### src/rtl/led_share_sched.sv
// Round-robin time-sharing of the four user LEDs between four status requesters,
// with a blank gap between owners and a tick-counter heartbeat when nobody asks.
module led_share_sched #(
    parameter int DIV   = 12000000,
    parameter int DWELL = 4
) (
    input  logic        clk,
    input  logic        rst,
    input  logic [3:0]  req,
    input  logic [15:0] pattern,
    output logic [3:0]  grant,
    output logic [3:0]  done,
    output logic        busy,
    output logic [3:0]  leds
);
    localparam int PW = (DIV > 1) ? $clog2(DIV) : 1;
    localparam int DW = $clog2(DWELL + 1);

    typedef enum logic [1:0] {IDLE, GRANT, GAP} state_t;

    state_t        state_q, state_d;
    logic [PW-1:0] presc_q, presc_d;
    logic [DW-1:0] dwell_q, dwell_d;
    logic [3:0]    idle_cnt_q, idle_cnt_d;
    logic [1:0]    last_q, last_d;
    logic [1:0]    owner_q, owner_d;
    logic [3:0]    grant_q, grant_d;
    logic [3:0]    done_q, done_d;
    logic [3:0]    leds_q, leds_d;
    logic          busy_q, busy_d;

    logic          tick;
    logic          win_found;
    logic [1:0]    win_idx;
    logic [1:0]    cand;
    logic          issue;
    logic [3:0]    nib [4];

    for (genvar gi = 0; gi < 4; gi++) begin : g_nib
        assign nib[gi] = pattern[4*gi +: 4];
    end

    assign tick    = (presc_q == PW'(DIV - 1));
    assign presc_d = tick ? '0 : presc_q + PW'(1);

    // Search starts just after the last winner and ends on it, so a lone requester is re-granted.
    always_comb begin
        win_found = 1'b0;
        win_idx   = last_q;
        cand      = last_q;
        for (int k = 1; k <= 4; k++) begin
            cand = last_q + 2'(k);
            if (!win_found && req[cand]) begin
                win_found = 1'b1;
                win_idx   = cand;
            end
        end
    end

    always_comb begin
        state_d    = state_q;
        dwell_d    = dwell_q;
        idle_cnt_d = idle_cnt_q;
        last_d     = last_q;
        owner_d    = owner_q;
        grant_d    = grant_q;
        done_d     = '0;
        leds_d     = leds_q;
        busy_d     = busy_q;
        issue      = 1'b0;

        case (state_q)
            IDLE: begin
                if (tick) idle_cnt_d = idle_cnt_q + 4'd1;
                leds_d  = idle_cnt_d;
                grant_d = '0;
                busy_d  = 1'b0;
                issue   = win_found;
            end
            GRANT: begin
                leds_d = nib[owner_q];
                // Expiry is checked first so a simultaneous req drop still reports done.
                if (tick && (dwell_q == DW'(DWELL - 1))) begin
                    done_d[owner_q] = 1'b1;
                    grant_d         = '0;
                    leds_d          = '0;
                    state_d         = GAP;
                end else if (!req[owner_q]) begin
                    grant_d = '0;
                    leds_d  = '0;
                    state_d = GAP;
                end else if (tick) begin
                    dwell_d = dwell_q + DW'(1);
                end
            end
            GAP: begin
                leds_d = '0;
                busy_d = 1'b1;
                if (tick) begin
                    if (win_found) begin
                        issue = 1'b1;
                    end else begin
                        state_d = IDLE;
                        busy_d  = 1'b0;
                        leds_d  = idle_cnt_q;
                    end
                end
            end
            default: state_d = IDLE;
        endcase

        if (issue) begin
            state_d = GRANT;
            grant_d = 4'b0001 << win_idx;
            owner_d = win_idx;
            last_d  = win_idx;
            busy_d  = 1'b1;
            dwell_d = '0;
            leds_d  = '0;
        end
    end

    always_ff @(posedge clk or posedge rst) begin
        if (rst) begin
            state_q    <= IDLE;
            presc_q    <= '0;
            dwell_q    <= '0;
            idle_cnt_q <= '0;
            last_q     <= 2'd3;
            owner_q    <= '0;
            grant_q    <= '0;
            done_q     <= '0;
            leds_q     <= '0;
            busy_q     <= 1'b0;
        end else begin
            state_q    <= state_d;
            presc_q    <= presc_d;
            dwell_q    <= dwell_d;
            idle_cnt_q <= idle_cnt_d;
            last_q     <= last_d;
            owner_q    <= owner_d;
            grant_q    <= grant_d;
            done_q     <= done_d;
            leds_q     <= leds_d;
            busy_q     <= busy_d;
        end
    end

    assign grant = grant_q;
    assign done  = done_q;
    assign busy  = busy_q;
    assign leds  = leds_q;
endmodule

### config.mk
export PLATFORM = ihp-sg13g2
export DESIGN_NAME = led_share_sched
export DESIGN_NICKNAME = d
export VERILOG_FILES = /design/src/rtl/led_share_sched.sv
export SDC_FILE = /design/constraint.sdc
export NUM_CORES = 1
export LEC_CHECK = 0
export BUFFER_PORTS_ARGS = -buffer_cell sg13g2_buf_2
export CAP_MARGIN = 25
export CORE_ASPECT_RATIO = 0.9
export CORE_MARGIN = 17
export CORE_UTILIZATION = 45
export CTS_BUF_LIST = sg13g2_buf_8
export CTS_CLUSTER_SIZE = 4
export DETAILED_ROUTE_END_ITERATION = 8
export HOLD_SLACK_MARGIN = 0.03
export PLACE_DENSITY_LB_ADDON = 0.15
export REMOVE_ABC_BUFFERS = 1
export SLEW_MARGIN = 20
export SYNTH_ARGS = -nofsm -noshare
export SYNTH_HDL_FRONTEND = slang
export SYNTH_SLANG_ARGS = --single-unit
### constraint.sdc
create_clock -name clk -period 1.5 [get_ports clk]
set_input_delay 0.075 -clock clk [delete_from_list [all_inputs] [get_ports clk]]
set_output_delay 0.075 -clock clk [all_outputs]
set_load 0.005 [all_outputs]
==> results.cfg, run 1 <==
[status]
outcome = complete, no violations

[logic_synthesis]
ys_types = 33
avgSynthCellArea_um2 = 17.84
yosysMostFrequentCell = dfrbpq_1
ys_warn_count = 1
synthTopCellsByArea = dfrbpq_1, xnor2_1, mux4_1
yosysTopAreaCell = dfrbpq_1
yosysTopAreaCellShare_pct = 51.61
synthTopCellsByCount = dfrbpq_1, nor2_1, nand2_1, o21ai_1, nand3_1
syn_area_mm2 = 0.004746
synth-seq-cells = 50
ys_seq_area_share_pct = 51.61
yosys_most_used_dff = dfrbpq_1
syn_inst = 266

[route]
dr.pass1.iters = 4
postRouteAntennaNets = 0
route.metal4.wl_um = 112
finalWirelength_um = 8340
vias_per_cell = 6.162
drcViolationCount = 0
vias = 2132
wl_metal2_um = 4402
wl_metal3_um = 3824
drtIter0Drc = 101
wl_per_cell_um = 24.10

[timing]
skew_ps = 4.917
final_max_slew_viol_count = 0
fin_crit_ps = 1390
fmax_mhz = 719.4
setup_viol = 0
fin_tns_setup_ps = 0
finalHoldViolCount = 0
whs_ps = 253.2
fin_crit_sh_pct = 92.67
relSlewSlack_pct = 88.14
tightestPinTransition_ps = 297.3
drv_fanout = 0

[worst_setup_path]
path_cells = or3_1 -> nor4_2 -> nand4_1 -> and2_2 -> a221oi_1 -> a221oi_1
arrival_ps = 1440
required_ps = 1550
path_delay_family = simple AND/OR/NAND/NOR gates
crit_buf_inv = 0
crit_type = register to register
cpMostUsedCell = a221oi_1
end_kind = register
max_stage_delay_ps = 240
cp_slowest_cell = dfrbpq_1
worst_setup_path_start_kind = register
worst-path-max-fanout = 8

[clocking]
htreeDepth = 3
clk_pin_slew_ps = 30
clk_latency_ps = 180
cts_made_buffers = 9
holdBufCountCts = 0
root_buffer = buf_8
clockBufferDepth = 2
clock_sinks = 50
cts_tree = built

[placed_design]
globalplace.congestion = 0.4694
io_buffers = 34
post-dp-hpwl_um = 6516

[global_route]
grt_max_degree = 9
grt_util_all_layers_pct = 6.460
grt_pass1_wl_um = 13610
grt_remaining_overflow = 0
antenna_found_initial = 0
grt_pass1_vias = 2204

[layout]
final_core_utilization_pct = 54.59
antenna_cells = 0
synthToLayoutAreaGrowth_pct = 16.86
layout-drive-gt1-share_pct = 17.34
fin_nets = 364

[pwr]
p_leak_nw = 314.4
ir_drop_uv = 10360
powerDensity_mw_per_mm2 = 655.4

[floorplanning]
start_util_pct = 46.71
core-area_mm2 = 0.01016
ios = 35
die_x_um = 142.3
die_area_mm2 = 0.01870
die_y_um = 131.4
rows = 25
taps = 0

[run]
maxCapViolations = 0

[worst_hold_path]
worst_hold_path_type = input port to async pin
area by class of cell:
type	count	area (um^2)
fillers	568	4614
flip-flops and latches	50	2457
multi-input cells	194	2166
repair buffers	71	591.5
clock buffers	9	212.3
inverters	16	87.09
clock inverters	6	32.66
worst register-to-register path: cells and delay by family, from the launching register on:
kind	cells	stage delay (ps)
compound gates	2	270
flops	1	240
simple gates	4	750
timing repair:
item                       CTS  global route
setup buffers                0             8
setup endpoints to repair    0            14
resized for setup            0             6
placed cells by master, fill, tap and decap left out, types with 2 or more instances in the layout:
master / instances
or2_1: 4
nand4_1: 14
nor2_1: 22
nor3_1: 4
buf_1: 32
xor2_1: 11
a21oi_1: 3
nand2_1: 21
and3_1: 5
inv_1: 22
buf_2: 38
nand3_1: 18
dfrbpq_2: 4
nor4_2: 3
nand3b_1: 2
o21ai_1: 21
mux4_1: 5
a221oi_1: 4
and2_1: 9
a21o_1: 3
nand2b_1: 4
or4_1: 2
xnor2_1: 16
a22oi_1: 7
nor2b_1: 4
buf_8: 9
dfrbpq_1: 46
nor4_1: 4
cell families (layout without fill, tap and decap cells):
group,after synthesis,after routing,synth area share [%]
muxes,6,6,4.396
DFF,50,50,51.61
and+or+nand+nor,122,122,24.43
buffers and inverters,22,102,2.791
AOI/OAI and AO/OA,39,39,8.519
xor gates and xnor gates,27,27,8.257
metrics by stage:
step | setup slack, ps | instance area (um^2) | power (W) | cells
6_report | 109.9 | 5547 | 0.003635 | 346
5_1_grt | -0.7958 | 5547 | 0.003795 | 346
4_1_cts | 31.51 | 5472 | 0.003643 | 338
3_5_place_dp | 35.90 | 5227 | 0.002848 | 323
3_3_place_gp | 84.52 | 5227 | 0.002842 | 323
2_1_floorplan | -59.41 | 4701 | 0.002597 | 260
registers in the layout, indices dropped and copies added (netlist names):
name / cells
presc_q: 24
dwell_q: 3
last_q: 2
state_q: 2
done: 4
owner_q: 2
idle_cnt_q: 4
busy: 1
leds: 4
grant: 4
report_power, final:
part | internal (W) | switching [W]
logic | 0.000357 | 0.000390
registers | 0.00201 | 0.0000828
clock network | 0.000454 | 0.000338
path summary, 6_finish.rpt:
path                                  from    endpoint  slack, ps  cells after the start
worst max-delay path            presc_q[8]     leds[2]        110                      6
worst min-delay path                   rst   last_q[1]        250                      2
worst max register to register  presc_q[8]     leds[2]        110                      6
worst min register to register  dwell_q[2]  dwell_q[2]        290                      2
max in group asynchronous              rst     done[0]        800                      4
min in group clk                    req[2]        busy        270                      4
routing by layer:
metal   vias up  part of all wire, %  track usage (%)
Metal1     1155                    -                -
Metal2      950                   53            14.88
Metal3       27                   46            11.26
Metal4        0                  1.3                0
Metal5        -                    0                0
(Power assumes the default switching activity.)
==> inputs of run 2 (changes only) <==
--- a/config.mk
+++ b/config.mk
@@ -5,6 +5,7 @@
 export SDC_FILE = /design/constraint.sdc
 export NUM_CORES = 1
 export LEC_CHECK = 0
+export ABC_AREA = 1
 export BUFFER_PORTS_ARGS = -buffer_cell sg13g2_buf_2
 export CAP_MARGIN = 25
 export CORE_ASPECT_RATIO = 0.9
==> run 2 against run 1 <==
Effect of this change:
- the flow now finishes with violations (negative setup slack)
- flip-flop and latch count did not move
- clock power fell by 2%
- final cell count rose by 24%
- synthesized cell count rose by 11%
- sequential power fell by 16%
- first-iteration DRC count rose by 22%
- global-route usage barely moved
- fmax fell by 13%
- sequential share of layout area fell by 3.4 points
- clock skew fell by 2.9 ps
==> results.cfg, run 2 <==
[layout]
final_core_utilization_pct = 62.86
final_cell_mix = buf_1, dfrbpq_1, inv_1
largest_reg_flops = 24
final_common_cell = buf_1
top_register = presc_q
fin_nets = 447
layout-drive-gt1-share_pct = 23.54
synthToLayoutAreaGrowth_pct = 32.53
antenna_cells = 0

[clocking]
clockBufferDepth = 2
clock_sinks = 50
cts_made_buffers = 9
root_buffer = buf_8
cts_tree = built
clk_pin_slew_ps = 30
htreeDepth = 3
clk_latency_ps = 170

[global_route]
grt_pass1_wl_um = 13360
grt_pass1_vias = 2360
grt_max_degree = 9
grt_remaining_overflow = 0
grt_util_all_layers_pct = 6.509
antenna_found_initial = 0

[pwr]
ir_drop_uv = 5745
powerDensity_mw_per_mm2 = 436.9
p_leak_nw = 257.1

[worst_setup_path]
ff2ff_setup_slack_ps = -90
crit_type = register to register
required_ps = 1540
end_kind = register
arrival_ps = 1630
worst_setup_path_start_kind = register
worst-path-max-fanout = 3

[timing]
skew_ps = 2.062
rsz0062_at_grt = true
tightestPinTransition_ps = 393.3
fin_crit_sh_pct = 106.1
fin_tns_setup_ps = -597.0
final_max_slew_viol_count = 0
setup_viol = 14
setup_slack_ps = -91.11
drv_fanout = 0
fmax_mhz = 628.5
relSlewSlack_pct = 84.32
finalHoldViolCount = 0
fin_crit_ps = 1591

[worst_hold_path]
worst_hold_path_type = input port to register

[floorplanning]
taps = 0
die_y_um = 129.1
die_x_um = 139.7
core-area_mm2 = 0.009536
rows = 24
die_area_mm2 = 0.01803
start_util_pct = 47.43
ios = 35

[logic_synthesis]
synth-seq-cells = 50
synthTopCellsByArea = dfrbpq_1, nor2_1, nand2_1
ys_warn_count = 1
ys_seq_area_share_pct = 54.16
syn_inst = 294
yosys_most_used_dff = dfrbpq_1
yosysTopAreaCellShare_pct = 54.16
syn_area_mm2 = 0.004523
yosysMostFrequentCell = dfrbpq_1
synthTopCellsByCount = dfrbpq_1, inv_1, nor2_1
avgSynthCellArea_um2 = 15.39
ys_types = 24
yosysTopAreaCell = dfrbpq_1

[route]
dr.pass1.iters = 4
postRouteAntennaNets = 0
vias = 2271
drtIter0Drc = 123
drcViolationCount = 0
finalWirelength_um = 8272
vias_per_cell = 5.294
wl_per_cell_um = 19.28

[placed_design]
globalplace.congestion = 0.5820
place_ws_ps = -131.5
post-dp-hpwl_um = 6247
io_buffers = 34

[status]
outcome = finished, violations left
violations = negative setup slack

[run]
maxCapViolations = 0
run 2: cell types whose count changed after synthesis, moves of 11 or more:
cell | previous run | this run
nand4_1 | 14 | 3
nand3_1 | 18 | 7
inv_1 | 16 | 44
nor2_1 | 22 | 41
a21oi_1 | 3 | 28
nand2_1 | 21 | 38
run 2: cell families after synthesis:
| logic type | Yosys count | share of synthesized area [%] |
|---|---|---|
| AOI/OAI and AO/OA | 57 | 12.02 |
| xor gates and xnor gates | 14 | 4.493 |
| buffers and inverters | 47 | 5.777 |
| DFF | 50 | 54.16 |
| muxes | 1 | 0.4012 |
| and+or+nand+nor | 125 | 23.15 |
run 2: worst max-delay path: stages (launching register included):
cell,delay [ps]
dfrbpq_1,190
nand2_2,60
nor3_2,90
nand4_1,100
buf_2,110
buf_1,80
nor2_2,70
inv_2,30
nor2_2,100
buf_8,110
nand2_2,60
nor2_2,90
xor2_1,110
inv_1,50
o21ai_1,90
nand2_1,70
o21ai_1,50
run 2: what timing repair did:
action                     4_1_cts  5_1_grt
pin swaps                        3       12
setup endpoints to repair       23       34
hold buffers                     0        0
setup buffers                   12       11
gates resized for setup         17       35
run 2: stage by stage:
step	power, W	cells	hold slack [ps]	cell area [um^2]
2_1_floorplan	0.001820	292	230.1	4509
3_3_place_gp	0.001859	398	270.5	5363
3_5_place_dp	0.001859	398	270.1	5363
4_1_cts	0.002635	425	215.5	5770
5_1_grt	0.002695	429	250.0	5995
6_report	0.002619	429	222.2	5995
run 2: area by class of cell:
| cell class | count | area [um^2] |
|---|---|---|
| Timing Repair Buffer | 122 | 1110 |
| Inverter | 45 | 264.9 |
| Fill cell | 504 | 3542 |
| Clock inverter | 6 | 32.66 |
| Multi-Input combinational cell | 197 | 1921 |
| Sequential cell | 50 | 2453 |
| Clock buffer | 9 | 212.3 |
run 2: report_power, final:
| part | internal, W | total, W | switching (W) |
|---|---|---|---|
| registers | 0.00177 | 0.00177 | 0 |
| clock network | 0.000453 | 0.000773 | 0.000319 |
| logic | 0.0000314 | 0.0000724 | 0.0000409 |
| total | 0.00226 | 0.00262 | 0.000360 |
run 2: final timing paths:
kind                                  from     endpoint  cells after the start
worst max-delay path            presc_q[0]      leds[2]                     16
worst min-delay path            pattern[5]      leds[1]                      5
worst max register to register  presc_q[0]      leds[2]                     16
worst min register to register  dwell_q[2]   dwell_q[2]                      1
max in group asynchronous              rst      leds[0]                      4
min in group asynchronous              rst  presc_q[22]                      2
run 2: per-layer routing:
metal / vias up / global-route usage (%) / wire (um)
Metal1: 1265 / - / -
Metal2: 986 / 16.41 / 4549
Metal3: 20 / 10.46 / 3622
Metal4: 0 / 0 / 101
Metal5: - / 0 / 0
==> inputs of run 3 (changes only) <==
--- a/config.mk
+++ b/config.mk
@@ -8,7 +8,6 @@
 export ABC_AREA = 1
 export BUFFER_PORTS_ARGS = -buffer_cell sg13g2_buf_2
 export CAP_MARGIN = 25
-export CORE_ASPECT_RATIO = 0.9
 export CORE_MARGIN = 17
 export CORE_UTILIZATION = 45
 export CTS_BUF_LIST = sg13g2_buf_8
@@ -16,6 +15,7 @@
 export DETAILED_ROUTE_END_ITERATION = 8
 export HOLD_SLACK_MARGIN = 0.03
 export PLACE_DENSITY_LB_ADDON = 0.15
+export RECOVER_POWER = 25
 export REMOVE_ABC_BUFFERS = 1
 export SLEW_MARGIN = 20
 export SYNTH_ARGS = -nofsm -noshare
==> run 3 against run 2 <==
Effect of this change:
- the flow still finishes with violations (negative setup slack)
- setup slack got worse by 65 ps
- flip-flop and latch count unchanged
- final cell count decreased by 3.3%
- fmax decreased by 3.9%
- worst hold slack got worse by 7.1 ps
- sequential power about the same
- global-route usage decreased by 0.096 points
- sequential share of layout area increased by 1.5 points
- die area about the same
- largest cell class unchanged
- highest routed layer unchanged
==> results.cfg, run 3 (synthesis results as in run 2) <==
[worst_setup_path]
r2r-end = presc_q[21]
required_ps = 1550
worst-path-max-fanout = 7
ff2ff_setup_slack_ps = -160
rr_startpoint = presc_q[1]
worst_setup_path_start_kind = register
crit_type = register to register
reg2reg_depth = 14
arrival_ps = 1710
end_kind = register

[route]
drtIter0Drc = 141
vias_per_cell = 5.414
postRouteAntennaNets = 0
finalWirelength_um = 7999
wl_per_cell_um = 19.27
dr.pass1.iters = 4
vias = 2247
drcViolationCount = 0

[clocking]
clock_sinks = 50
cts_tree = built
clockBufferDepth = 2
clk_latency_ps = 170
cts_made_buffers = 9
clk_pin_slew_ps = 30
htreeDepth = 3
root_buffer = buf_8

[timing]
skew_ps = 3.143
fin_crit_ps = 1656
relSlewSlack_pct = 85.53
rsz0062_at_grt = true
finalHoldViolCount = 0
fin_crit_sh_pct = 110.4
setup_slack_ps = -156.3
whs_ps = 215.1
drv_fanout = 0
final_max_slew_viol_count = 0
tightestPinTransition_ps = 362.8
fmax_mhz = 603.7
setup_viol = 23

[layout]
layout-drive-gt1-share_pct = 22.41
top_register = presc_q
largest_reg_flops = 24
antenna_cells = 0
synthToLayoutAreaGrowth_pct = 27.64
final_cell_mix = buf_1, dfrbpq_1, inv_1
fin_nets = 433
final_core_utilization_pct = 58.84
final_common_cell = buf_1

[global_route]
grt_pass1_wl_um = 12950
grt_util_all_layers_pct = 6.413
grt_remaining_overflow = 0
antenna_found_initial = 0
grt_pass1_vias = 2271
grt_max_degree = 9

[pwr]
powerDensity_mw_per_mm2 = 454.9
p_leak_nw = 280.8
power_w = 0.002626
ir_drop_uv = 3479

[status]
violations = negative setup slack
outcome = finished, violations left

[placed_design]
io_buffers = 34
post-dp-hpwl_um = 6161
globalplace.congestion = 0.5855

[floorplanning]
die_area_mm2 = 0.01803
die_x_um = 134.3
die_y_um = 134.3
rows = 26
ios = 35
start_util_pct = 46.10
taps = 0
core-area_mm2 = 0.009812

[worst_hold_path]
worst_hold_path_type = input port to async pin

[run]
maxCapViolations = 0
[run 3: changes by cell type in the layout (fill, tap and decap cells not counted), sizes merged]
cell  change
buf      -14
[run 3: metrics by stage]
stage	instance area, um^2	setup slack [ps]	setup TNS [ps]	instances
4_1_cts	5643	-72.82	-469.3	409
5_1_grt	5773	-231.3	-4306	415
3_3_place_gp	5305	-80.09	-636.5	390
3_5_place_dp	5305	-112.8	-1255	390
6_report	5773	-156.3	-1410	415
2_1_floorplan	4509	-374.5	-6541	292
[run 3: area by class of cell]
class / instances / area [um^2]
Inverter: 45 / 257.6
Clock inverter: 6 / 32.66
Multi-Input combinational cell: 197 / 1911
Clock buffer: 9 / 212.3
Timing Repair Buffer: 108 / 909.0
Fill cell: 553 / 4039
Sequential cell: 50 / 2451
[run 3: what timing repair did]
item                                    CTS  global route
endpoints found under the setup margin   22            33
gates resized for setup                  18            14
hold buffers                              0             0
pin swaps                                 4             6
setup buffers                             4             7
endpoints found under the hold margin     0             0
[run 3: worst max-delay path by stage]
stage | startpoint | end
2_1_floorplan | presc_q[0] | grant[3]
3_3_place_gp | last_q[0] | last_q[0]
3_5_place_dp | last_q[0] | grant[1]
4_1_cts | presc_q[1] | presc_q[21]
5_1_grt | presc_q[1] | presc_q[21]
6_report | presc_q[1] | presc_q[21]
[run 3: worst max-delay path: stages, from the launching register on]
cell and delay, ps:
dfrbpq_1 180, nand2_2 60, nor3_2 90, nand4_1 110, buf_2 120, buf_1 70, nor3_2 90, nand4_1 170
nor3_2 120, nand3_1 130, nor3_2 110, buf_8 110, nand2_2 50, nand2b_2 30, nor2b_2 90
[run 3: where the power goes]
group          internal [W]   total, W  switching (W)
combinational     0.0000287  0.0000679      0.0000391
sequential          0.00177    0.00177              0
clock              0.000454   0.000785       0.000332
total               0.00226    0.00263       0.000371
[run 3: metal layers]
| metal | wire [um] | up-vias | GRT usage [%] |
|---|---|---|---|
| Metal1 | - | 1235 | - |
| Metal2 | 4197 | 981 | 15.10 |
| Metal3 | 3676 | 31 | 10.98 |
| Metal4 | 126 | 0 | 0 |
| Metal5 | 0 | - | 0 |
